===== src/rtl/stream_lock_ctrl_if.sv =====
// Handshake and status bundle between the DVP capture side, the lock sequencer and the HDMI transmitter.
// The master drives the sensor/PLL status and the DVP timing; the slave (sequencer) returns lock status and measurements.
interface stream_lock_ctrl_if;
  logic        cfg_done;
  logic        pll_lock;
  logic        vsync;
  logic        de;
  logic        tmds_rst_n;
  logic        locked;
  logic [1:0]  state;
  logic [11:0] meas_de_len;
  logic [10:0] meas_lines;
  logic [7:0]  lock_loss_cnt;

  modport master (
    output cfg_done, pll_lock, vsync, de,
    input  tmds_rst_n, locked, state, meas_de_len, meas_lines, lock_loss_cnt
  );

  modport slave (
    input  cfg_done, pll_lock, vsync, de,
    output tmds_rst_n, locked, state, meas_de_len, meas_lines, lock_loss_cnt
  );
endinterface


===== src/rtl/stream_lock_ctrl.sv =====
// Holds the TMDS path in reset until config, PLL and frame geometry are stable; releases on a vsync edge.
// Latency: actions land one edge after the double-registered event is visible; no backpressure, all outputs registered.
module stream_lock_ctrl #(
  parameter int H_DE_CYCLES   = 1280,
  parameter int V_LINES       = 720,
  parameter int STABLE_FRAMES = 4,
  parameter int FRAME_TIMEOUT = 2_000_000
) (
  input  logic               clk,
  input  logic               rst_n,
  stream_lock_ctrl_if.slave  bus
);

  localparam int                TMO_W   = $clog2(FRAME_TIMEOUT + 1);
  localparam logic [11:0]       H_LEN   = 12'(H_DE_CYCLES);
  localparam logic [10:0]       V_CNT   = 11'(V_LINES);
  localparam logic [3:0]        STABLE  = 4'(STABLE_FRAMES);
  localparam logic [TMO_W-1:0]  TMO_MAX = TMO_W'(FRAME_TIMEOUT);

  typedef enum logic [1:0] {
    WAIT_CFG = 2'd0,
    SEARCH   = 2'd1,
    TRACK    = 2'd2,
    LOCKED   = 2'd3
  } state_e;

  state_e             state_q, state_d;
  logic               vs_q, vs_qq, de_q, de_qq;
  logic [11:0]        run_cnt_q, run_cnt_d;
  logic [11:0]        last_len_q, last_len_d;
  logic [10:0]        line_cnt_q, line_cnt_d;
  logic               frame_bad_q, frame_bad_d;
  logic [TMO_W-1:0]   timeout_cnt_q, timeout_cnt_d;
  logic [3:0]         good_cnt_q, good_cnt_d;
  logic               tmds_rst_n_q, tmds_rst_n_d;
  logic               locked_q, locked_d;
  logic [11:0]        meas_de_len_q, meas_de_len_d;
  logic [10:0]        meas_lines_q, meas_lines_d;
  logic [7:0]         lock_loss_cnt_q, lock_loss_cnt_d;

  logic               vs_rise, de_fall, cfg_ok;
  logic               line_len_bad, frame_good, frame_ok, tmo_hit, frame_end;
  logic [10:0]        lines_total;
  logic [3:0]         good_inc;

  assign vs_rise = vs_q & ~vs_qq;
  assign de_fall = ~de_q & de_qq;
  assign cfg_ok  = bus.cfg_done & bus.pll_lock;

  // A line ending in the vsync-rise cycle still belongs to the frame that is closing.
  assign line_len_bad = de_fall && (run_cnt_q != H_LEN);
  assign lines_total  = (de_fall && line_cnt_q != 11'h7FF) ? line_cnt_q + 11'd1 : line_cnt_q;
  assign frame_good   = !frame_bad_q && !line_len_bad && (lines_total == V_CNT) && !de_q;
  assign frame_ok     = vs_rise && frame_good;
  assign tmo_hit      = (timeout_cnt_q == TMO_MAX) && (state_q == TRACK || state_q == LOCKED);
  assign frame_end    = vs_rise || tmo_hit;
  assign good_inc     = good_cnt_q + 4'd1;

  always_ff @(posedge clk) begin
    if (!rst_n) begin
      state_q         <= WAIT_CFG;
      vs_q            <= 1'b0;
      vs_qq           <= 1'b0;
      de_q            <= 1'b0;
      de_qq           <= 1'b0;
      run_cnt_q       <= '0;
      last_len_q      <= '0;
      line_cnt_q      <= '0;
      frame_bad_q     <= 1'b0;
      timeout_cnt_q   <= '0;
      good_cnt_q      <= '0;
      tmds_rst_n_q    <= 1'b0;
      locked_q        <= 1'b0;
      meas_de_len_q   <= '0;
      meas_lines_q    <= '0;
      lock_loss_cnt_q <= '0;
    end else begin
      state_q         <= state_d;
      vs_q            <= bus.vsync;
      vs_qq           <= vs_q;
      de_q            <= bus.de;
      de_qq           <= de_q;
      run_cnt_q       <= run_cnt_d;
      last_len_q      <= last_len_d;
      line_cnt_q      <= line_cnt_d;
      frame_bad_q     <= frame_bad_d;
      timeout_cnt_q   <= timeout_cnt_d;
      good_cnt_q      <= good_cnt_d;
      tmds_rst_n_q    <= tmds_rst_n_d;
      locked_q        <= locked_d;
      meas_de_len_q   <= meas_de_len_d;
      meas_lines_q    <= meas_lines_d;
      lock_loss_cnt_q <= lock_loss_cnt_d;
    end
  end

  always_comb begin
    state_d         = state_q;
    run_cnt_d       = run_cnt_q;
    last_len_d      = last_len_q;
    line_cnt_d      = line_cnt_q;
    frame_bad_d     = frame_bad_q;
    timeout_cnt_d   = timeout_cnt_q;
    good_cnt_d      = good_cnt_q;
    meas_de_len_d   = meas_de_len_q;
    meas_lines_d    = meas_lines_q;
    lock_loss_cnt_d = lock_loss_cnt_q;

    if (state_q != WAIT_CFG && !cfg_ok) begin
      // Losing config or PLL overrides any frame event in the same cycle.
      state_d       = WAIT_CFG;
      good_cnt_d    = '0;
      frame_bad_d   = 1'b0;
      line_cnt_d    = '0;
      run_cnt_d     = '0;
      timeout_cnt_d = '0;
    end else if (state_q == WAIT_CFG) begin
      if (cfg_ok) begin
        state_d = SEARCH;
      end
    end else begin
      if (de_q && run_cnt_q != 12'hFFF) begin
        run_cnt_d = run_cnt_q + 12'd1;
      end
      if (de_fall) begin
        last_len_d = run_cnt_q;
        line_cnt_d = lines_total;
        run_cnt_d  = '0;
        if (line_len_bad) begin
          frame_bad_d = 1'b1;
        end
      end
      if (timeout_cnt_q != TMO_MAX) begin
        timeout_cnt_d = timeout_cnt_q + 1'b1;
      end

      if (vs_rise) begin
        meas_lines_d  = lines_total;
        meas_de_len_d = de_fall ? run_cnt_q : last_len_q;
        frame_bad_d   = 1'b0;
        line_cnt_d    = '0;
        timeout_cnt_d = '0;
      end else if (tmo_hit) begin
        frame_bad_d   = 1'b0;
        line_cnt_d    = '0;
        timeout_cnt_d = '0;
      end

      case (state_q)
        SEARCH: begin
          if (vs_rise) begin
            state_d    = TRACK;
            good_cnt_d = '0;
          end
        end
        TRACK: begin
          if (frame_end) begin
            if (frame_ok) begin
              good_cnt_d = good_inc;
              if (good_inc == STABLE) begin
                state_d = LOCKED;
              end
            end else begin
              good_cnt_d = '0;
            end
          end
        end
        LOCKED: begin
          if (frame_end && !frame_ok) begin
            state_d = SEARCH;
          end
        end
        default: ;
      endcase
    end

    if (state_q == LOCKED && state_d != LOCKED && lock_loss_cnt_q != 8'hFF) begin
      lock_loss_cnt_d = lock_loss_cnt_q + 8'd1;
    end

    tmds_rst_n_d = (state_d == LOCKED);
    locked_d     = (state_d == LOCKED);
  end

  assign bus.state         = state_q;
  assign bus.tmds_rst_n    = tmds_rst_n_q;
  assign bus.locked        = locked_q;
  assign bus.meas_de_len   = meas_de_len_q;
  assign bus.meas_lines    = meas_lines_q;
  assign bus.lock_loss_cnt = lock_loss_cnt_q;

endmodule


===== src/flat_wrapper.sv =====
// flat-port wrapper written by rule: the top's interface ports become plain ports
module stream_lock_ctrl_flat 
#(
  parameter int H_DE_CYCLES   = 1280,
  parameter int V_LINES       = 720,
  parameter int STABLE_FRAMES = 4,
  parameter int FRAME_TIMEOUT = 2_000_000
)
  (clk, rst_n, bus_cfg_done, bus_pll_lock, bus_vsync, bus_de, bus_tmds_rst_n, bus_locked, bus_state, bus_meas_de_len, bus_meas_lines, bus_lock_loss_cnt);
  stream_lock_ctrl_if bus_i ();
  input  logic clk;
  input  logic rst_n;
  input wire logic [$bits(bus_i.cfg_done)-1:0] bus_cfg_done;
  input wire logic [$bits(bus_i.pll_lock)-1:0] bus_pll_lock;
  input wire logic [$bits(bus_i.vsync)-1:0] bus_vsync;
  input wire logic [$bits(bus_i.de)-1:0] bus_de;
  output wire logic [$bits(bus_i.tmds_rst_n)-1:0] bus_tmds_rst_n;
  output wire logic [$bits(bus_i.locked)-1:0] bus_locked;
  output wire logic [$bits(bus_i.state)-1:0] bus_state;
  output wire logic [$bits(bus_i.meas_de_len)-1:0] bus_meas_de_len;
  output wire logic [$bits(bus_i.meas_lines)-1:0] bus_meas_lines;
  output wire logic [$bits(bus_i.lock_loss_cnt)-1:0] bus_lock_loss_cnt;
  assign bus_i.cfg_done = bus_cfg_done;
  assign bus_i.pll_lock = bus_pll_lock;
  assign bus_i.vsync = bus_vsync;
  assign bus_i.de = bus_de;
  assign bus_tmds_rst_n = bus_i.tmds_rst_n;
  assign bus_locked = bus_i.locked;
  assign bus_state = bus_i.state;
  assign bus_meas_de_len = bus_i.meas_de_len;
  assign bus_meas_lines = bus_i.meas_lines;
  assign bus_lock_loss_cnt = bus_i.lock_loss_cnt;
  stream_lock_ctrl #(.H_DE_CYCLES(H_DE_CYCLES), .V_LINES(V_LINES), .STABLE_FRAMES(STABLE_FRAMES), .FRAME_TIMEOUT(FRAME_TIMEOUT)) u_core (.clk(clk), .rst_n(rst_n), .bus(bus_i));
endmodule

===== config.mk =====
export PLATFORM = asap7
export DESIGN_NAME = stream_lock_ctrl_flat
export DESIGN_NICKNAME = d
export VERILOG_FILES = /design/src/rtl/stream_lock_ctrl_if.sv /design/src/rtl/stream_lock_ctrl.sv /design/src/flat_wrapper.sv
export SDC_FILE = /design/constraint.sdc
export NUM_CORES = 1
export LEC_CHECK = 0
export ABC_AREA = 1
export ABC_CLOCK_PERIOD_IN_PS = 850
export BUFFER_PORTS_ARGS = -buffer_cell BUFx2_ASAP7_75t_R
export CAP_MARGIN = 40
export CORE_MARGIN = 1
export CORE_UTILIZATION = 35
export CORNER = BC
export CTS_CLUSTER_SIZE = 12
export DETAILED_ROUTE_END_ITERATION = 8
export SYNTH_ARGS = -nofsm -noshare
export SYNTH_HDL_FRONTEND = slang
export SYNTH_SLANG_ARGS = --single-unit

===== constraint.sdc =====
# times in ps, capacitances in fF
create_clock -name clk -period 850 [get_ports clk]
set_input_delay 85 -clock clk [delete_from_list [all_inputs] [get_ports clk]]
set_output_delay 85 -clock clk [all_outputs]
set_load 2 [all_outputs]

===== asap7_excerpts/config.mk =====
# From asap7/config.mk (excerpt)
# The design's config.mk overrides what is set with ?=.
export DONT_USE_CELLS          = *x1p*_ASAP7* *xp*_ASAP7*
export DONT_USE_CELLS          += SDF* ICG*
export PLACE_DENSITY ?= 0.60
export MIN_ROUTING_LAYER       ?= M2
export MIN_CLK_ROUTING_LAYER   ?= M4
export MAX_ROUTING_LAYER       ?= M7

===== asap7_excerpts/tech.lef =====
# From asap7/lef/asap7_tech_1x_201209.lef (excerpt)
LAYER M2
  TYPE ROUTING ;
  DIRECTION HORIZONTAL ;
  WIDTH 0.018 ;
  PITCH 0.045 0.036 ;
END M2
LAYER M3
  TYPE ROUTING ;
  DIRECTION VERTICAL ;
  PITCH 0.036 ;
  WIDTH 0.018 ;
END M3
LAYER M4
  TYPE ROUTING ;
  DIRECTION HORIZONTAL ;
  PITCH 0.048 ;
  WIDTH 0.024 ;
END M4
LAYER M5
  TYPE ROUTING ;
  DIRECTION VERTICAL ;
  PITCH 0.048 ;
  WIDTH 0.024 ;
END M5
LAYER M6
  TYPE ROUTING ;
  DIRECTION HORIZONTAL ;
  PITCH 0.064 ;
  WIDTH 0.032 ;
END M6
LAYER M7
  TYPE ROUTING ;
  DIRECTION VERTICAL ;
  PITCH 0.064 ;
  WIDTH 0.032 ;
  TYPE ROUTING ;
  DIRECTION VERTICAL ;
END M7
# From asap7/lef/asap7sc7p5t_28_R_1x_220121a.lef (excerpt)
SITE asap7sc7p5t
  CLASS CORE ;
  SIZE 0.054 BY 0.270 ;
END asap7sc7p5t

===== asap7_excerpts/setRC.tcl =====
# From asap7/setRC.tcl (excerpt)
# Resistance in kohm and capacitance in fF, per um of wire. Final timing uses extracted values instead.
set_layer_rc -layer M2 -resistance 4.62311E-02 -capacitance 1.84542E-01
set_layer_rc -layer M3 -resistance 3.63251E-02 -capacitance 1.53955E-01
set_layer_rc -layer M4 -resistance 2.03083E-02 -capacitance 1.89434E-01
set_layer_rc -layer M5 -resistance 1.93005E-02 -capacitance 1.71593E-01
set_layer_rc -layer M6 -resistance 1.18619E-02 -capacitance 1.76146E-01
set_layer_rc -layer M7 -resistance 1.25311E-02 -capacitance 1.47030E-01
set_wire_rc -signal -resistance 3.23151E-02 -capacitance 1.73323E-01
set_wire_rc -clock -resistance 5.13971E-02 -capacitance 1.44549E-01

===== asap7_excerpts/cells.lib =====
/* Excerpt of the cell library that the flow read, with its values unchanged. It holds, for a
   selection of cell families, the type with the most instances after synthesis (run 1). It also
   covers part of the worst setup path after layout (run 1). Some of that path's arcs have their
   delay table, with only the index points near the path's slews and loads. Where several tables fit
   an arc's edges, the slowest sets its delay; tables that set no delay on this path are left out.
   The other tables are samples, cut to their first index points. Units and nominal conditions, the
   same in each file, are given once. Everything else is left out. */
/* asap7/lib/NLDM/asap7sc7p5t_AO_RVT_FF_nldm_211120.lib.gz */
library (asap7sc7p5t_AO_RVT_FF_nldm_211120) {
  delay_model : table_lookup;
  capacitive_load_unit (1,ff);
  leakage_power_unit : "1pW";
  time_unit : "1ps";
  voltage_unit : "1V";
  nom_temperature : 0;
  nom_voltage : 0.77;
  operating_conditions (PVT_0P77V_0C) {
    process : 1;
    temperature : 0;
    voltage : 0.77;
  }
  lu_table_template (delay_template_7x7_x1) {
    variable_1 : input_net_transition;
    variable_2 : total_output_net_capacitance;
  }
  cell (AO21x1_ASAP7_75t_R) {
    area : 0.08748;
    pin (Y) {
      direction : output;
      function : "(A1 * A2) + (B)";
      timing () {
        related_pin : "B";
        timing_sense : positive_unate;
        timing_type : combinational;
        when : "(!A1 * A2)";
        cell_fall (delay_template_7x7_x1) {
          index_1 ("40, 80, 160");
          index_2 ("2.88, 5.76, 11.52, 23.04");
          values ( \
            "27.5874, 34.5734, 48.0512, 74.688", \
            "32.6428, 39.769, 53.2913, 80.0352", \
            "40.5847, 47.8101, 61.3779, 88.0961" \
          );
        }
      }
    }
    pin (A1) {
      direction : input;
      capacitance : 0.620008;
    }
    pin (A2) {
      direction : input;
      capacitance : 0.634173;
    }
    pin (B) {
      direction : input;
      capacitance : 0.634463;
    }
  }
}
/* asap7/lib/NLDM/asap7sc7p5t_INVBUF_RVT_FF_nldm_220122.lib.gz */
library (asap7sc7p5t_INVBUF_RVT_FF_nldm_211120) {
  lu_table_template (delay_template_7x7_x1) {
    variable_1 : input_net_transition;
    variable_2 : total_output_net_capacitance;
  }
  cell (BUFx2_ASAP7_75t_R) {
    area : 0.0729;
    pin (Y) {
      direction : output;
      function : "A";
      timing () {
        related_pin : "A";
        timing_sense : positive_unate;
        timing_type : combinational;
        cell_rise (delay_template_7x7_x1) {
          index_1 ("5, 10");
          index_2 ("23.04, 46.08");
          values ( \
            "42.2618, 72.6543", \
            "43.7948, 74.1835" \
          );
        }
      }
    }
    pin (A) {
      direction : input;
      capacitance : 0.577042;
    }
  }
  cell (INVx1_ASAP7_75t_R) {
    area : 0.04374;
    leakage_power () {
      value : 32.6162;
    }
    pin (Y) {
      direction : output;
      function : "!A";
      timing () {
        related_pin : "A";
        timing_sense : negative_unate;
        timing_type : combinational;
        cell_rise (delay_template_7x7_x1) {
          index_1 ("40, 80, 160");
          index_2 ("11.52, 23.04");
          values ( \
            "45.8807, 76.0423", \
            "59.6935, 89.9615", \
            "80.5968, 117.616" \
          );
        }
        cell_fall (delay_template_7x7_x1) {
          index_1 ("80, 160");
          index_2 ("11.52, 23.04, 46.08");
          values ( \
            "53.035, 80.1167, 133.667", \
            "69.4384, 104.651, 159.314" \
          );
        }
      }
    }
    pin (A) {
      direction : input;
      capacitance : 0.683716;
    }
  }
}
/* asap7/lib/NLDM/asap7sc7p5t_OA_RVT_FF_nldm_211120.lib.gz */
library (asap7sc7p5t_OA_RVT_FF_nldm_211120) {
  lu_table_template (delay_template_7x7_x1) {
    variable_1 : input_net_transition;
    variable_2 : total_output_net_capacitance;
  }
  cell (OA21x2_ASAP7_75t_R) {
    area : 0.10206;
    pin (Y) {
      direction : output;
      function : "(A1 * B) + (A2 * B)";
      timing () {
        related_pin : "B";
        timing_sense : positive_unate;
        timing_type : combinational;
        when : "(A1 * !A2)";
        cell_rise (delay_template_7x7_x1) {
          index_1 ("5, 10, 20, 40, 80, 160");
          index_2 ("1.44, 2.88");
          values ( \
            "16.2206, 18.7715", \
            "17.1387, 19.688", \
            "18.9316, 21.4773", \
            "21.713, 24.3251", \
            "25.7161, 28.3808", \
            "31.0501, 33.8855" \
          );
        }
      }
    }
    pin (A1) {
      direction : input;
      capacitance : 0.618357;
    }
    pin (A2) {
      direction : input;
      capacitance : 0.64849;
    }
    pin (B) {
      direction : input;
      capacitance : 0.636321;
    }
  }
}
/* asap7/lib/NLDM/asap7sc7p5t_SIMPLE_RVT_FF_nldm_211120.lib.gz */
library (asap7sc7p5t_SIMPLE_RVT_FF_nldm_250407) {
  power_lut_template (power_template_7x7) {
    variable_1 : input_transition_time;
    variable_2 : total_output_net_capacitance;
  }
  cell (NAND2x1_ASAP7_75t_R) {
    area : 0.08748;
    cell_leakage_power : 73.0228;
    leakage_power () {
      value : 73.0228;
    }
    pin (Y) {
      direction : output;
      function : "(!A) + (!B)";
      internal_power () {
        related_pin : "B";
        rise_power (power_template_7x7) {
          index_1 ("5, 10, 20");
          index_2 ("0.72, 1.44, 2.88");
          values ( \
            "0.258992, 0.283162, 0.305277", \
            "0.236216, 0.257186, 0.281577", \
            "0.228164, 0.240709, 0.257539" \
          );
        }
      }
    }
    pin (A) {
      direction : input;
      capacitance : 1.07898;
    }
    pin (B) {
      direction : input;
      capacitance : 1.08055;
    }
  }
  cell (NOR2x1_ASAP7_75t_R) {
    area : 0.08748;
    cell_leakage_power : 45.8729;
    leakage_power () {
      value : 45.8729;
    }
    pin (Y) {
      direction : output;
      function : "(!A * !B)";
    }
    pin (A) {
      direction : input;
      capacitance : 1.08944;
    }
    pin (B) {
      direction : input;
      capacitance : 1.10419;
    }
  }
}
/* asap7/lib/NLDM/asap7sc7p5t_SEQ_RVT_FF_nldm_220123.lib */
library (asap7sc7p5t_SEQ_RVT_FF_nldm_220123) {
  power_lut_template (passive_power_template_7x1) {
    variable_1 : input_transition_time;
  }
  cell (DFFHQNx1_ASAP7_75t_R) {
    area : 0.2916;
    leakage_power () {
      value : 150.698;
    }
    pin (QN) {
      direction : output;
      function : "IQN";
    }
    pin (CLK) {
      direction : input;
      capacitance : 0.52201;
      internal_power () {
        when : "(!D * !QN)";
        fall_power (passive_power_template_7x1) {
          index_1 ("5, 10");
          values ( \
            "0.729938, 0.724046" \
          );
        }
      }
    }
    pin (D) {
      direction : input;
      capacitance : 0.62135;
    }
    ff (IQN,IQNN) {
      clocked_on : "CLK";
      next_state : "!D";
    }
  }
}

Yosys cells after proc, flatten, opt, wreduce, memory -nomap -nowiden

Index checks and enable logic that the tools add are counted.

Memories: 0
Word-level logic and storage cells: 104
Flip-flop bits (word level): 99
Output and inout bits: 35
Bits of input ports: 6
Latch bits: 0
ROM bits: 0
Memory bits (writable): 0

Equality and inequality tests: 15
Order comparisons: 0
Bitwise gates (word level): 8
$add $sub $neg: 5
Muxes and demuxes: 27
Multiply operators: 0
Div/mod/pow operators: 0
Shift operators: 0
Reductions and logical operators: 34

Operator list:

| cell                  | count |
|---|---|
| $mux 21               | 3 |
| $mux 11               | 4 |
| $mux 12               | 3 |
| $add 21x1->21 const B | 1 |
| $eq 21x21->1 const B  | 1 |
| $ne 21x21->1 const B  | 1 |
| $mux 2                | 8 |
| $add 12x1->12 const B | 1 |
| $logic_and 1x1->1     | 12 |
| $mux 4                | 3 |
| $ne 12x11->1 const B  | 1 |
| $ne 12x12->1 const B  | 1 |
| $add 11x1->11 const B | 1 |
| $eq 11x10->1 const B  | 1 |
| $ne 11x11->1 const B  | 1 |
| $reduce_bool 3->1     | 3 |
| $add 8x1->8 const B   | 1 |
| $ne 8x8->1 const B    | 1 |
| $pmux 4 s2            | 1 |
| $reduce_and 2->1      | 4 |
| $eq 2x2->1 const B    | 3 |
| $pmux 2 s3            | 1 |
| $reduce_and 3->1      | 2 |
| $reduce_bool 2->1     | 3 |
| other kinds (13)      | 28 |

Logic depth before layout (Yosys ltp)

Gate-level depths: netlist (run 1).

Depth in word-level cells: 17
Gate-level depth with buffers: 16
Mapped depth without buffers: 16

Worst setup path before layout (run 1)

Ideal clock, no wire load.

Path kind: register to register
From: register u_core.line_cnt_q[4]
To: register u_core.lock_loss_cnt_q[0] (netlist: u_core.bus.lock_loss_cnt[0])
Required time: 834.6 ps
Data arrival time: 271.4 ps
Clock period less this slack: 286.8 ps
Slack: 563.2 ps
Setup time: 15.4 ps
Path buffers: 0
Cell stages (with the launch flop): 15
Path through: DFFHQNx1 > NOR2x2 > NAND2x2 > NOR2x2 > AOI21x1 > NAND3x1 > NAND2x2 > INVx4 > NAND2x1 > NOR2x1 > NAND2x1 > OAI21x1 > AOI21x1 > NOR2x1 > NOR2x1

Cells in the longest elaborated chain, start to end: 16
Elaborated cells between the ends (all ways): 19

RTL lines:

| what                                                  | RTL line                | text |
|---|---|---|
| from (decl)                                           | stream_lock_ctrl.sv:31  | `logic [10:0] line_cnt_q, line_cnt_d;` |
| from (signal assigned)                                | stream_lock_ctrl.sv:85  | `line_cnt_q <= line_cnt_d;` |
| branches (longest 2 deep; another with $add 11x1->11) | --                      |  |
| $mux 11 *                                             | stream_lock_ctrl.sv:52  | `assign lines_total = (de_fall && line_cnt_q != 11'h7FF) ? line_cnt_q + 11'd1 : line_cnt_q;` |
| $eq 11x10->1 *                                        | stream_lock_ctrl.sv:53  | `assign frame_good = !frame_bad_q && !line_len_bad && (lines_total == V_CNT) && !de_q;` |
| $logic_and 1x1->1 * (2 in a row)                      | stream_lock_ctrl.sv:53  |  |
| $logic_and 1x1->1 *                                   | stream_lock_ctrl.sv:54  | `assign frame_ok = vs_rise && frame_good;` |
| $logic_not 1->1                                       | stream_lock_ctrl.sv:169 | `if (frame_end && !frame_ok) begin` |
| $logic_and 1x1->1                                     | stream_lock_ctrl.sv:169 |  |
| $mux 2                                                | stream_lock_ctrl.sv:169 |  |
| $pmux 2 s3 *                                          | stream_lock_ctrl.sv:149 | `case (state_q)` |
| $mux 2 *                                              | stream_lock_ctrl.sv:117 | `end else if (state_q == WAIT_CFG) begin` |
| $mux 2 *                                              | stream_lock_ctrl.sv:109 | `if (state_q != WAIT_CFG && !cfg_ok) begin` |
| $ne 2x2->1 *                                          | stream_lock_ctrl.sv:177 | `if (state_q == LOCKED && state_d != LOCKED && lock_loss_cnt_q != 8'hFF) begin` |
| $logic_and 1x1->1 * (2 in a row)                      | stream_lock_ctrl.sv:177 |  |
| to (signal assigned)                                  | stream_lock_ctrl.sv:93  | `lock_loss_cnt_q <= lock_loss_cnt_d;` |
| to (decl)                                             | stream_lock_ctrl.sv:39  | `logic [7:0] lock_loss_cnt_q, lock_loss_cnt_d;` |

Mark *: on every way between the ends.
A chain may end at the register's enable or synchronous reset.

Worst setup path in the final report (run 1)

From: input port rst_n
To: register u_core.timeout_cnt_q[0]

Cells in the longest elaborated chain, start to end: 2

RTL lines:

| what                      | RTL line               | text |
|---|---|---|
| from (decl)               | flat_wrapper.sv:12     | `input logic rst_n;` |
| $not 1->1 (no line)       | --                     |  |
| $reduce_or 2->1 (no line) | --                     |  |
| to (signal assigned)      | stream_lock_ctrl.sv:87 | `timeout_cnt_q <= timeout_cnt_d;` |
| to (decl)                 | stream_lock_ctrl.sv:33 | `logic [TMO_W-1:0] timeout_cnt_q, timeout_cnt_d;` |

No other way between the ends.

Cells and area after synthesis (run 1), for the excerpt's cell types

Cells by type:

| library cell                  | count | area of all instances (µm²) |
|---|---|---|
| INVx1                         | 110   | 4.811 |
| DFFHQNx1                      | 99    | 28.868 |
| NAND2x1                       | 76    | 6.648 |
| NOR2x1                        | 70    | 6.124 |
| OA21x2                        | 46    | 4.695 |
| AO21x1                        | 39    | 3.412 |
| BUFx2                         | 22    | 1.604 |
| types not in the excerpt (24) | 203   | 24.086 |
| total                         | 665   | 80.248 |

Slew, load and delay along the final worst setup path (run 1)

With extracted wires. A load is pins plus wire; the timer also models wire resistance, so a delay can differ from the table's value at that load.

Path kind: input to register
Arrival at the input port: 85.0 ps

Arc by arc:

| library cell | arc    | edges        | wire delay to the input (ps) | input transition (ps) | fanout | load capacitance (fF) | arc delay (ps) |
|---|---|---|---|---|---|---|---|
| BUFx2        | A -> Y | rise -> rise | 0.1                          | 0.2                   | 42     | 31.48                 | 47.5 |
| INVx1        | A -> Y | rise -> fall | 11.1                         | 109.3                 | 10     | 13.42                 | 63.1 |
| AO21x1       | B -> Y | fall -> fall | 0.4                          | 89.6                  | 8      | 9.86                  | 50.0 |
| AO21x1       | B -> Y | fall -> fall | 0.9                          | 54.8                  | 12     | 12.61                 | 51.1 |
| INVx1        | A -> Y | fall -> rise | 2.8                          | 70.1                  | 16     | 13.19                 | 59.3 |
| OA21x2       | B -> Y | rise -> rise | 3.7                          | 92.5                  | 1      | 0.71                  | 25.2 |
| OA21x2       | B -> Y | rise -> rise | 0.1                          | 8.2                   | 1      | 0.83                  | 15.7 |

Data arrival time: 415.8 ps
Required time: 892.9 ps
Slack: 477.0 ps

==> results.toml, run 1 <==
[cells_and_area]
final_layout_size_suffix_gt1_share_pct = 26.2
antennaDiodeCount = 0
n_fill_cell = 1055
finalNonFillerCells = 808
area_delta_synth_final_pct = 9.14
nNetsFinal = 699

[synthesis]
syn_nets = 671
avgSynthCellArea_um2 = 0.121
synth-warning-count = 1
ys_seq_elements = 99
synth_comb_area_leader = "simple AND/OR/NAND/NOR gates"
synth_compound_area_share_pct = 22.7
synth_fa_ha_area_share_pct = 0
synth_cells = 665
synth_area_um2 = 80.2
synthXorXnorAreaFrac_pct = 2.82
yosys.area_share.simple_pct = 29.7
ys_types = 31
seq_area_frac_synth_pct = 36.0

[clock_network]
postCtsSetupRepairBufs = 0
cts_tree = "built"
cts_hold_buf = 0
clk_latency_ps = 52
numCtsBuffers = 9
cts_resized = 0
htree_levels = 3
root_buffer = "BUFx4"
cts_buffer_depth = 2
cts_num_sinks = 99
clk_pin_slew_ps = 25

[power_and_ir_drop]
max-vdd-ir-drop_mv = 0.938
seq_power_share_pct = 55.7
p_switching_uw = 86.9
clockPowerShare_pct = 37.7
power_uw = 320
total_leakage_power_nw = 55.0
powerDensity_mw_per_mm2 = 3660
power.internal_uw = 233
p_comb_share_pct = 6.6
netSwitchingFraction_pct = 27.1

[worst_setup_path]
r2r-start = "u_core.de_q"
required_ps = 893
crit_fanout = 42
arrival_ps = 416
r2r_end = "u_core.bus.lock_loss_cnt[3]"
rrSetupSlack_ps = 486
rr_worst_depth = 15
cp_cell_sequence = "BUFx2 -> INVx1 -> AO21x1 -> AO21x1 -> INVx1 -> OA21x2 -> OA21x2"
slowest_stage = "INVx1"
worstSetupPathType = "in2reg"
cpPeakStageDelay_ps = 63
setup.worst_path.end_class = "flop"
setup.worst_path.start_class = "input pin"

[floorplan]
initial_utilization_pct = 35.9
io_pins = 41
die-area_um2 = 294
rows = 55
coreArea_um2 = 224
die_w_um = 17.1
die_h_um = 17.1

[drt]
wl_um = 1470
drt_iter0_drc = 135
route.vias.total = 5217
ant_nets = 0
post_drt_wl_per_cell_um = 1.81
routed_via_density = 6.46
drc = 0
drt-pass1-iter-count = 4

[sta]
hold_viol_final = 0
finalClockSkew_ps = 4.25
holdWs_ps = 37.3
setup_viol = 0
setup_slack_ps = 477
rsz0062_at_grt = "no"
tightest_slew_ps = 149
fin_tns_setup_ps = 0
finalCritPeriodShare_pct = 43.9
slew_viol_final = 0
final.min_clock_period_ps = 373
fmaxAchievable_ghz = 2.68
relSlewSlack_pct = 53.4

[worst_hold_path]
hp-class = "reg2reg"
hold-path-endpoint = "u_core.bus.lock_loss_cnt[7]"
min_from = "u_core.bus.lock_loss_cnt[7]"
hold_path_depth = 1

[placement]
hpwl_um = 1130
pre_cts_slack_ps = 426
place.gp.congestion = 0.546
dpl.cell_count = 792
port_buffers = 40

[global_route]
first_global_vias = 5054
grt_start_max_net_pins = 43
overflow = 0
grtUsageTotal_pct = 6.29
grt_pass1_wl_um = 2460

[flow_run]
timing.max_cap.violations = 0

[status]
status = "complete, no violations"
Yosys cell counts, drive strengths merged:
| library cell | count | area, um^2 |
|---|---|---|
| AND3 | 32 | 2.80 |
| NAND2 | 80 | 7.23 |
| AOI22 | 1 | 0.146 |
| AND5 | 3 | 0.350 |
| AO21 | 39 | 3.41 |
| NOR3 | 6 | 0.962 |
| OAI22 | 2 | 0.292 |
| AOI221 | 7 | 1.43 |
| NOR2 | 77 | 7.14 |
| BUF | 24 | 1.84 |
| OAI21 | 19 | 2.22 |
| INV | 116 | 5.19 |
| AND4 | 3 | 0.306 |
| OA21 | 46 | 4.69 |
| AND2 | 25 | 2.19 |
| DFFHQN | 99 | 28.9 |
| OR2 | 1 | 0.0875 |
| OR4 | 7 | 0.714 |
| XOR2 | 13 | 2.10 |
| OA211 | 23 | 2.68 |
| NAND3 | 12 | 2.06 |
| AOI21 | 29 | 3.38 |
| XNOR2 | 1 | 0.160 |
critical path: cells and delay by family:
kind	cells	cell delay, ps
AOI/OAI and AO/OA	4	142
buffers and inverters	3	170
routing by layer:
layer | share of wire (%) | track usage (%) | vias up | routed length (um)
M2 | 46 | 15.9 | 2853 | 678
M4 | 6.0 | 2.01 | 19 | 88
M5 | 1.4 | 1.40 | 0 | 21
M7 | 0 | 0 | - | 0
M6 | 0 | 0 | 0 | 0
M1 | - | - | 2197 | -
M3 | 46 | 11.5 | 148 | 678
stage by stage:
stage / instance area (um^2) / utilization (%)
floorplan: 80.2 / -
global placement: 84.5 / 37.8
detailed placement: 84.7 / 37.8
CTS: 87.6 / 39.1
global route: 87.6 / 39.1
finish: 87.6 / 39.1
cell families (layout without fill, tap and decap cells):
logic type / count (synthesis) / after routing
simple gates: 246 / 246
xor+xnor: 14 / 14
flops: 99 / 99
compound gates: 166 / 166
buf+inv: 140 / 173
registers in the layout, summed over array words and instances (netlist names):
name                      flops
u_core.de_qq                  1
u_core.frame_bad_q            1
u_core.vs_qq                  1
u_core.vs_q                   1
u_core.line_cnt_q            11
u_core.timeout_cnt_q         21
u_core.bus.meas_lines        11
u_core.bus.tmds_rst_n         1
u_core.bus.meas_de_len       12
u_core.last_len_q            12
u_core.good_cnt_q             4
u_core.bus.state              2
u_core.de_q                   1
u_core.run_cnt_q             12
u_core.bus.lock_loss_cnt      8
layout make-up:
type / count / area, um^2 / area share (%)
clock buffer: 10 / 1.36 / 1.55
multi-input combinational: 426 / 44.4 / 50.6
clock inverter: 6 / 1.55 / 1.76
inverter: 116 / 5.19 / 5.93
sequential: 99 / 28.9 / 33.0
tap: 110 / 3.21 / 3.66
timing repair buffer: 41 / 3.06 / 3.50
cell usage in the layout (no fill, tap or decap), drive strengths merged, types with 6 or more instances in the layout:
master  instances
INV           118
OR4             7
NAND2          80
OAI21          19
AOI221          7
AOI21          29
AND3           32
XOR2           13
AO21           39
AND2           25
OA211          23
DFFHQN         99
OA21           46
NOR3            6
BUF            51
NOR2           77
NAND3          12
power by group through the flow:
stage               clock network (mW)  logic (mW)  registers, mW
detailed placement                   0      0.0213          0.185
global placement                     0      0.0209          0.185
CTS                              0.123      0.0214          0.178
global route                     0.128      0.0225          0.178
finish                           0.121      0.0213          0.178
floorplan                            0      0.0192          0.185
worst max path at each step:
stage | startpoint | to | slack, ps | depth (start not counted)
after global placement | rst_n | u_core.timeout_cnt_q[0] | 432 | 7
after detailed placement | rst_n | u_core.timeout_cnt_q[0] | 426 | 7
final | rst_n | u_core.timeout_cnt_q[0] | 477 | 7
after floorplan | u_core.line_cnt_q[4] | u_core.bus.lock_loss_cnt[0] | 563 | 14
after global routing | u_core.de_q | u_core.bus.lock_loss_cnt[5] | 470 | 15
after CTS | rst_n | u_core.timeout_cnt_q[0] | 485 | 7
No activity file was read; power rests on OpenSTA's default activity.
==> inputs of run 2 (changes only) <==
--- a/config.mk
+++ b/config.mk
@@ -6,7 +6,7 @@
 export NUM_CORES = 1
 export LEC_CHECK = 0
 export ABC_AREA = 1
-export ABC_CLOCK_PERIOD_IN_PS = 850
+export ABC_CLOCK_PERIOD_IN_PS = 350
 export BUFFER_PORTS_ARGS = -buffer_cell BUFx2_ASAP7_75t_R
 export CAP_MARGIN = 40
 export CORE_MARGIN = 1
==> constraint.sdc (replaced) <==
# times in ps, capacitances in fF
create_clock -name clk -period 350 [get_ports clk]
set_input_delay 35 -clock clk [delete_from_list [all_inputs] [get_ports clk]]
set_output_delay 35 -clock clk [all_outputs]
set_load 2 [all_outputs]
==> results.toml, run 2 (synthesis gave the netlist of run 1 again) <==
[clock_network]
clk_pin_slew_ps = 23
htree_levels = 3
cts_tree = "built"
clk_latency_ps = 50
root_buffer = "BUFx4"
cts_buffer_depth = 2
numCtsBuffers = 9
cts_num_sinks = 99
postCtsSetupRepairBufs = 0

[flow_run]
timing.max_cap.violations = 0

[worst_setup_path]
cp_cell_sequence = "NOR2x2 -> NAND2x2 -> NOR2x2 -> AOI21x1 -> AOI21x1 -> NOR2x1 -> NOR2x1 -> NAND2x1 -> NOR2x1 -> NAND2x1 -> OAI21x1 -> AOI21x1 -> NAND2x1 -> AOI21x1"
required_ps = 388
setup.worst_path.start_class = "flop"
cp.depth = 14
rr_worst_depth = 14
cpPeakStageDelay_ps = 58
crit_top_cell = "AOI21x1"
arrival_ps = 349
critical_path.top_delay_family = "simple AND/OR/NAND/NOR gates"
crit_buf_inv = 0
crit_fanout = 7
slowest_stage = "DFFHQNx1"
worstSetupPathType = "reg2reg"
setup.worst_path.end_class = "flop"

[cells_and_area]
nNetsFinal = 708
antennaDiodeCount = 0
final_common_cell = "INVx1"
final_layout_size_suffix_gt1_share_pct = 27.1
largest_register_ffs = 21
regMostFlops = "u_core.timeout_cnt_q"
area_delta_synth_final_pct = 8.76
final_cell_mix = "INVx1 (110), DFFHQNx1 (99), NAND2x1 (76), NOR2x1 (70), OA21x2 (46)"
finalNonFillerCells = 816
fin_area_um2 = 87.3

[sta]
hold_viol_final = 0
slew_viol_final = 0
rsz0062_at_grt = "no"
tightest_slew_ps = 115
setup_viol = 0
finalClockSkew_ps = 3.35
fin_tns_setup_ps = 0
relSlewSlack_pct = 64.1
final.min_clock_period_ps = 311
finalCritPeriodShare_pct = 88.9
fmaxAchievable_ghz = 3.21

[global_route]
grt_start_max_net_pins = 42
grt_pass1_wl_um = 2410
grtUsageTotal_pct = 6.19
first_global_vias = 5035
overflow = 0

[drt]
wl_um = 1470
drt-pass1-iter-count = 4
ant_nets = 0
drc = 0
drt_iter0_drc = 109
routed_via_density = 6.50
route.vias.total = 5304
post_drt_wl_per_cell_um = 1.80

[floorplan]
io_pins = 41
die-area_um2 = 294
coreArea_um2 = 224
rows = 55
die_h_um = 17.1
die_w_um = 17.1
initial_utilization_pct = 35.9

[power_and_ir_drop]
total_leakage_power_nw = 55.2
max-vdd-ir-drop_mv = 2.73
powerDensity_mw_per_mm2 = 8500

[placement]
hpwl_um = 1120
place.gp.congestion = 0.557
dpl_cell_area_um2 = 85.2
dpl.cell_count = 799
port_buffers = 40

[worst_hold_path]
hp-class = "in2reg"
hold_path_depth = 3

[status]
status = "complete, no violations"
==> run 2: metal layers <==
layer  wire, um  vias up  track usage [%]
M1            -     2213                -
M2          682     2905             15.5
M3          672      169             11.5
M4           91       17             1.88
M5           20        0             1.41
M6            0        0                0
M7            0        -                0
==> run 2: tightest hold or removal path, cell delays in order <==
cell and delay [ps]:
BUFx2 10, BUFx2 12, AND2x2 13
==> run 2: layout make-up <==
type / instances / area (um^2)
clock buffers: 10 / 1.15
clock inverters: 5 / 0.744
inverters: 116 / 5.19
repair buffers: 50 / 3.76
well taps: 110 / 3.21
flip-flops and latches: 99 / 28.9
fillers: 1096 / 136
multi-input cells: 426 / 44.4
==> run 2: repair_timing <==
item,CTS,global route
endpoints found under the hold margin,2,0
hold buffers,2,0
gates resized for setup,0,0
==> run 2: path summary, 6_finish.rpt <==
path                                            start  slack [ps]                           to
worst max register to register   u_core.line_cnt_q[4]          39  u_core.bus.lock_loss_cnt[3]
worst min register to register  u_core.line_cnt_q[10]          37        u_core.line_cnt_q[10]
worst min-delay path                        bus_vsync           6                  u_core.vs_q
worst max-delay path             u_core.line_cnt_q[4]          39  u_core.bus.lock_loss_cnt[3]
==> run 2: per-stage QoR <==
step	util, %	setup slack [ps]	power, mW	hold WS [ps]
floorplan	-	63.2	0.496	35.1
global placement	38.1	46.4	0.503	36.2
detailed placement	38.1	43.2	0.503	36.6
CTS	39.0	40.7	0.748	4.40
global route	39.0	23.5	0.764	2.95
finish	39.0	38.8	0.742	6.48
==> run 2: power breakdown <==
| group | total [mW] | switching [mW] | leakage (nW) | internal [mW] |
|---|---|---|---|---|
| Sequential | 0.433 | 0.00406 | 16.3 | 0.429 |
| Combinational | 0.0535 | 0.0336 | 37.6 | 0.0199 |
| Clock | 0.256 | 0.162 | 1.35 | 0.0942 |
| Total | 0.742 | 0.199 | 55.2 | 0.543 |
==> inputs of run 3 (changes only) <==
--- a/config.mk
+++ b/config.mk
@@ -10,10 +10,11 @@
 export BUFFER_PORTS_ARGS = -buffer_cell BUFx2_ASAP7_75t_R
 export CAP_MARGIN = 40
 export CORE_MARGIN = 1
-export CORE_UTILIZATION = 35
+export CORE_UTILIZATION = 50
 export CORNER = BC
 export CTS_CLUSTER_SIZE = 12
 export DETAILED_ROUTE_END_ITERATION = 8
+export PLACE_DENSITY = 0.7
 export SYNTH_ARGS = -nofsm -noshare
 export SYNTH_HDL_FRONTEND = slang
 export SYNTH_SLANG_ARGS = --single-unit
==> results.toml, run 3 (synthesis gave the netlist of run 1 again) <==
[power_and_ir_drop]
total_leakage_power_nw = 55.9
max-vdd-ir-drop_mv = 2.55
powerDensity_mw_per_mm2 = 8890
power_uw = 778

[sta]
holdWs_ps = 7.09
finalCritPeriodShare_pct = 89.9
hold_viol_final = 0
setup_viol = 0
fmaxAchievable_ghz = 3.18
relSlewSlack_pct = 72.0
fin_tns_setup_ps = 0
finalClockSkew_ps = 4.40
setup_slack_ps = 35.5
slew_viol_final = 0
rsz0062_at_grt = "no"
tightest_slew_ps = 89.5
final.min_clock_period_ps = 315

[drt]
post_drt_wl_per_cell_um = 1.78
m4_wirelength_um = 107
route.vias.total = 5404
wl_um = 1430
drt-pass1-iter-count = 3
route.m3.wl_um = 656
drt_iter0_drc = 123
routed_via_density = 6.76
ant_nets = 0
drc = 0
m2_length_um = 635

[cells_and_area]
final_cell_mix = "INVx1 (110), DFFHQNx1 (99), NAND2x1 (76), NOR2x1 (70), OA21x2 (46)"
largest_register_ffs = 21
area_delta_synth_final_pct = 9.05
regMostFlops = "u_core.timeout_cnt_q"
final_layout_size_suffix_gt1_share_pct = 27.3
finalNonFillerCells = 800
fin_area_um2 = 87.5
antennaDiodeCount = 0
n_fill_cell = 763
nNetsFinal = 710
final_common_cell = "INVx1"
fin_util_pct = 55.8

[placement]
pre_cts_slack_ps = 41.6
place.gp.congestion = 0.550
port_buffers = 40
dpl_cell_area_um2 = 84.9
hpwl_um = 1080
dpl.cell_count = 783

[global_route]
first_global_vias = 4881
grt_start_max_net_pins = 42
grt_pass1_wl_um = 2310
grtUsageTotal_pct = 8.38
overflow = 0

[floorplan]
rows = 46
die_w_um = 14.7
coreArea_um2 = 157
die-area_um2 = 215
io_pins = 41
initial_utilization_pct = 51.1
die_h_um = 14.7

[worst_setup_path]
crit_buf_inv = 1
critical_path.top_delay_family = "simple AND/OR/NAND/NOR gates"
setup.worst_path.end_class = "flop"
slowest_stage = "DFFHQNx1"
cp_cell_sequence = "NOR2x2 -> NAND2x1 -> INVx2 -> AOI21x1 -> AOI21x1 -> NOR2x1 -> NOR2x1 -> NAND2x1 -> NOR2x1 -> NAND2x1 -> OAI21x1 -> AOI21x1 -> NAND2x1 -> AOI21x1"
required_ps = 388
r2r-start = "u_core.line_cnt_q[8]"
rr_worst_depth = 14
crit_fanout = 7
worstSetupPathType = "reg2reg"
arrival_ps = 352
setup.worst_path.start_class = "flop"
rrSetupSlack_ps = 35
r2r_end = "u_core.bus.lock_loss_cnt[2]"
cpPeakStageDelay_ps = 58

[worst_hold_path]
hold-path-endpoint = "u_core.vs_q"
hold_path_depth = 3
min_from = "bus_vsync"
hp-class = "in2reg"

[clock_network]
clk_pin_slew_ps = 24
root_buffer = "BUFx4"
cts_tree = "built"
clk_latency_ps = 51
cts_num_sinks = 99
htree_levels = 3
postCtsSetupRepairBufs = 0
numCtsBuffers = 9
cts_buffer_depth = 2

[status]
status = "complete, no violations"

[flow_run]
timing.max_cap.violations = 0
[run 3: cell count changes in the layout (fill, tap and decap cells not counted)]
cell | previous run | this run
INVx8 | 1 | 0
BUFx24 | 0 | 1
CKINVDCx5p33 | 1 | 0
INVx6 | 0 | 1
INVx5 | 2 | 0
CKINVDCx6p67 | 0 | 2
BUFx3 | 8 | 10
[run 3: how the worst max path moves through the flow]
| stage | slack (ps) | startpoint | endpoint | cells after the start |
|---|---|---|---|---|
| floorplan | 63 | u_core.line_cnt_q[4] | u_core.bus.lock_loss_cnt[0] | 14 |
| global placement | 46 | u_core.line_cnt_q[4] | u_core.bus.lock_loss_cnt[0] | 14 |
| detailed placement | 42 | u_core.de_q | u_core.bus.lock_loss_cnt[0] | 13 |
| CTS | 40 | u_core.line_cnt_q[8] | u_core.bus.lock_loss_cnt[3] | 14 |
| global route | 25 | u_core.line_cnt_q[4] | u_core.bus.lock_loss_cnt[4] | 14 |
| finish | 35 | u_core.line_cnt_q[8] | u_core.bus.lock_loss_cnt[2] | 14 |
[run 3: final cells by class]
cell class,count,area [um^2],area share [%]
inverters,116,5.19,5.93
repair buffers,52,3.94,4.50
clock buffers,11,1.59,1.82
well taps,92,2.68,3.07
flip-flops and latches,99,28.9,33.0
multi-input cells,426,44.4,50.7
clock inverters,4,0.889,1.02
[run 3: metal layers]
layer  global-route usage [%]  part of all wire (%)
M7                          0                     0
M6                          0                     0
M5                       2.54                   1.9
M4                       2.07                   7.5
M3                       15.5                    46
M2                       21.0                    45
[run 3: worst reg2reg max path, stage delays in order (launching register included)]
cell and delay (ps):
DFFHQNx1 58, NOR2x2 18, NAND2x1 24, INVx2 17
AOI21x1 31, AOI21x1 13, NOR2x1 20, NOR2x1 13
NAND2x1 12, NOR2x1 11, NAND2x1 15, OAI21x1 15
AOI21x1 31, NAND2x1 14, AOI21x1 10
[run 3: where the power goes]
part | switching (mW) | internal [mW]
combinational | 0.0333 | 0.0199
sequential | 0.00419 | 0.429
clock | 0.161 | 0.131
total | 0.199 | 0.579
[run 3: timing repair]
action,CTS,global route
hold buffers,2,0
setup endpoints to repair,0,0
hold endpoints to repair,2,0
gates resized for setup,0,0
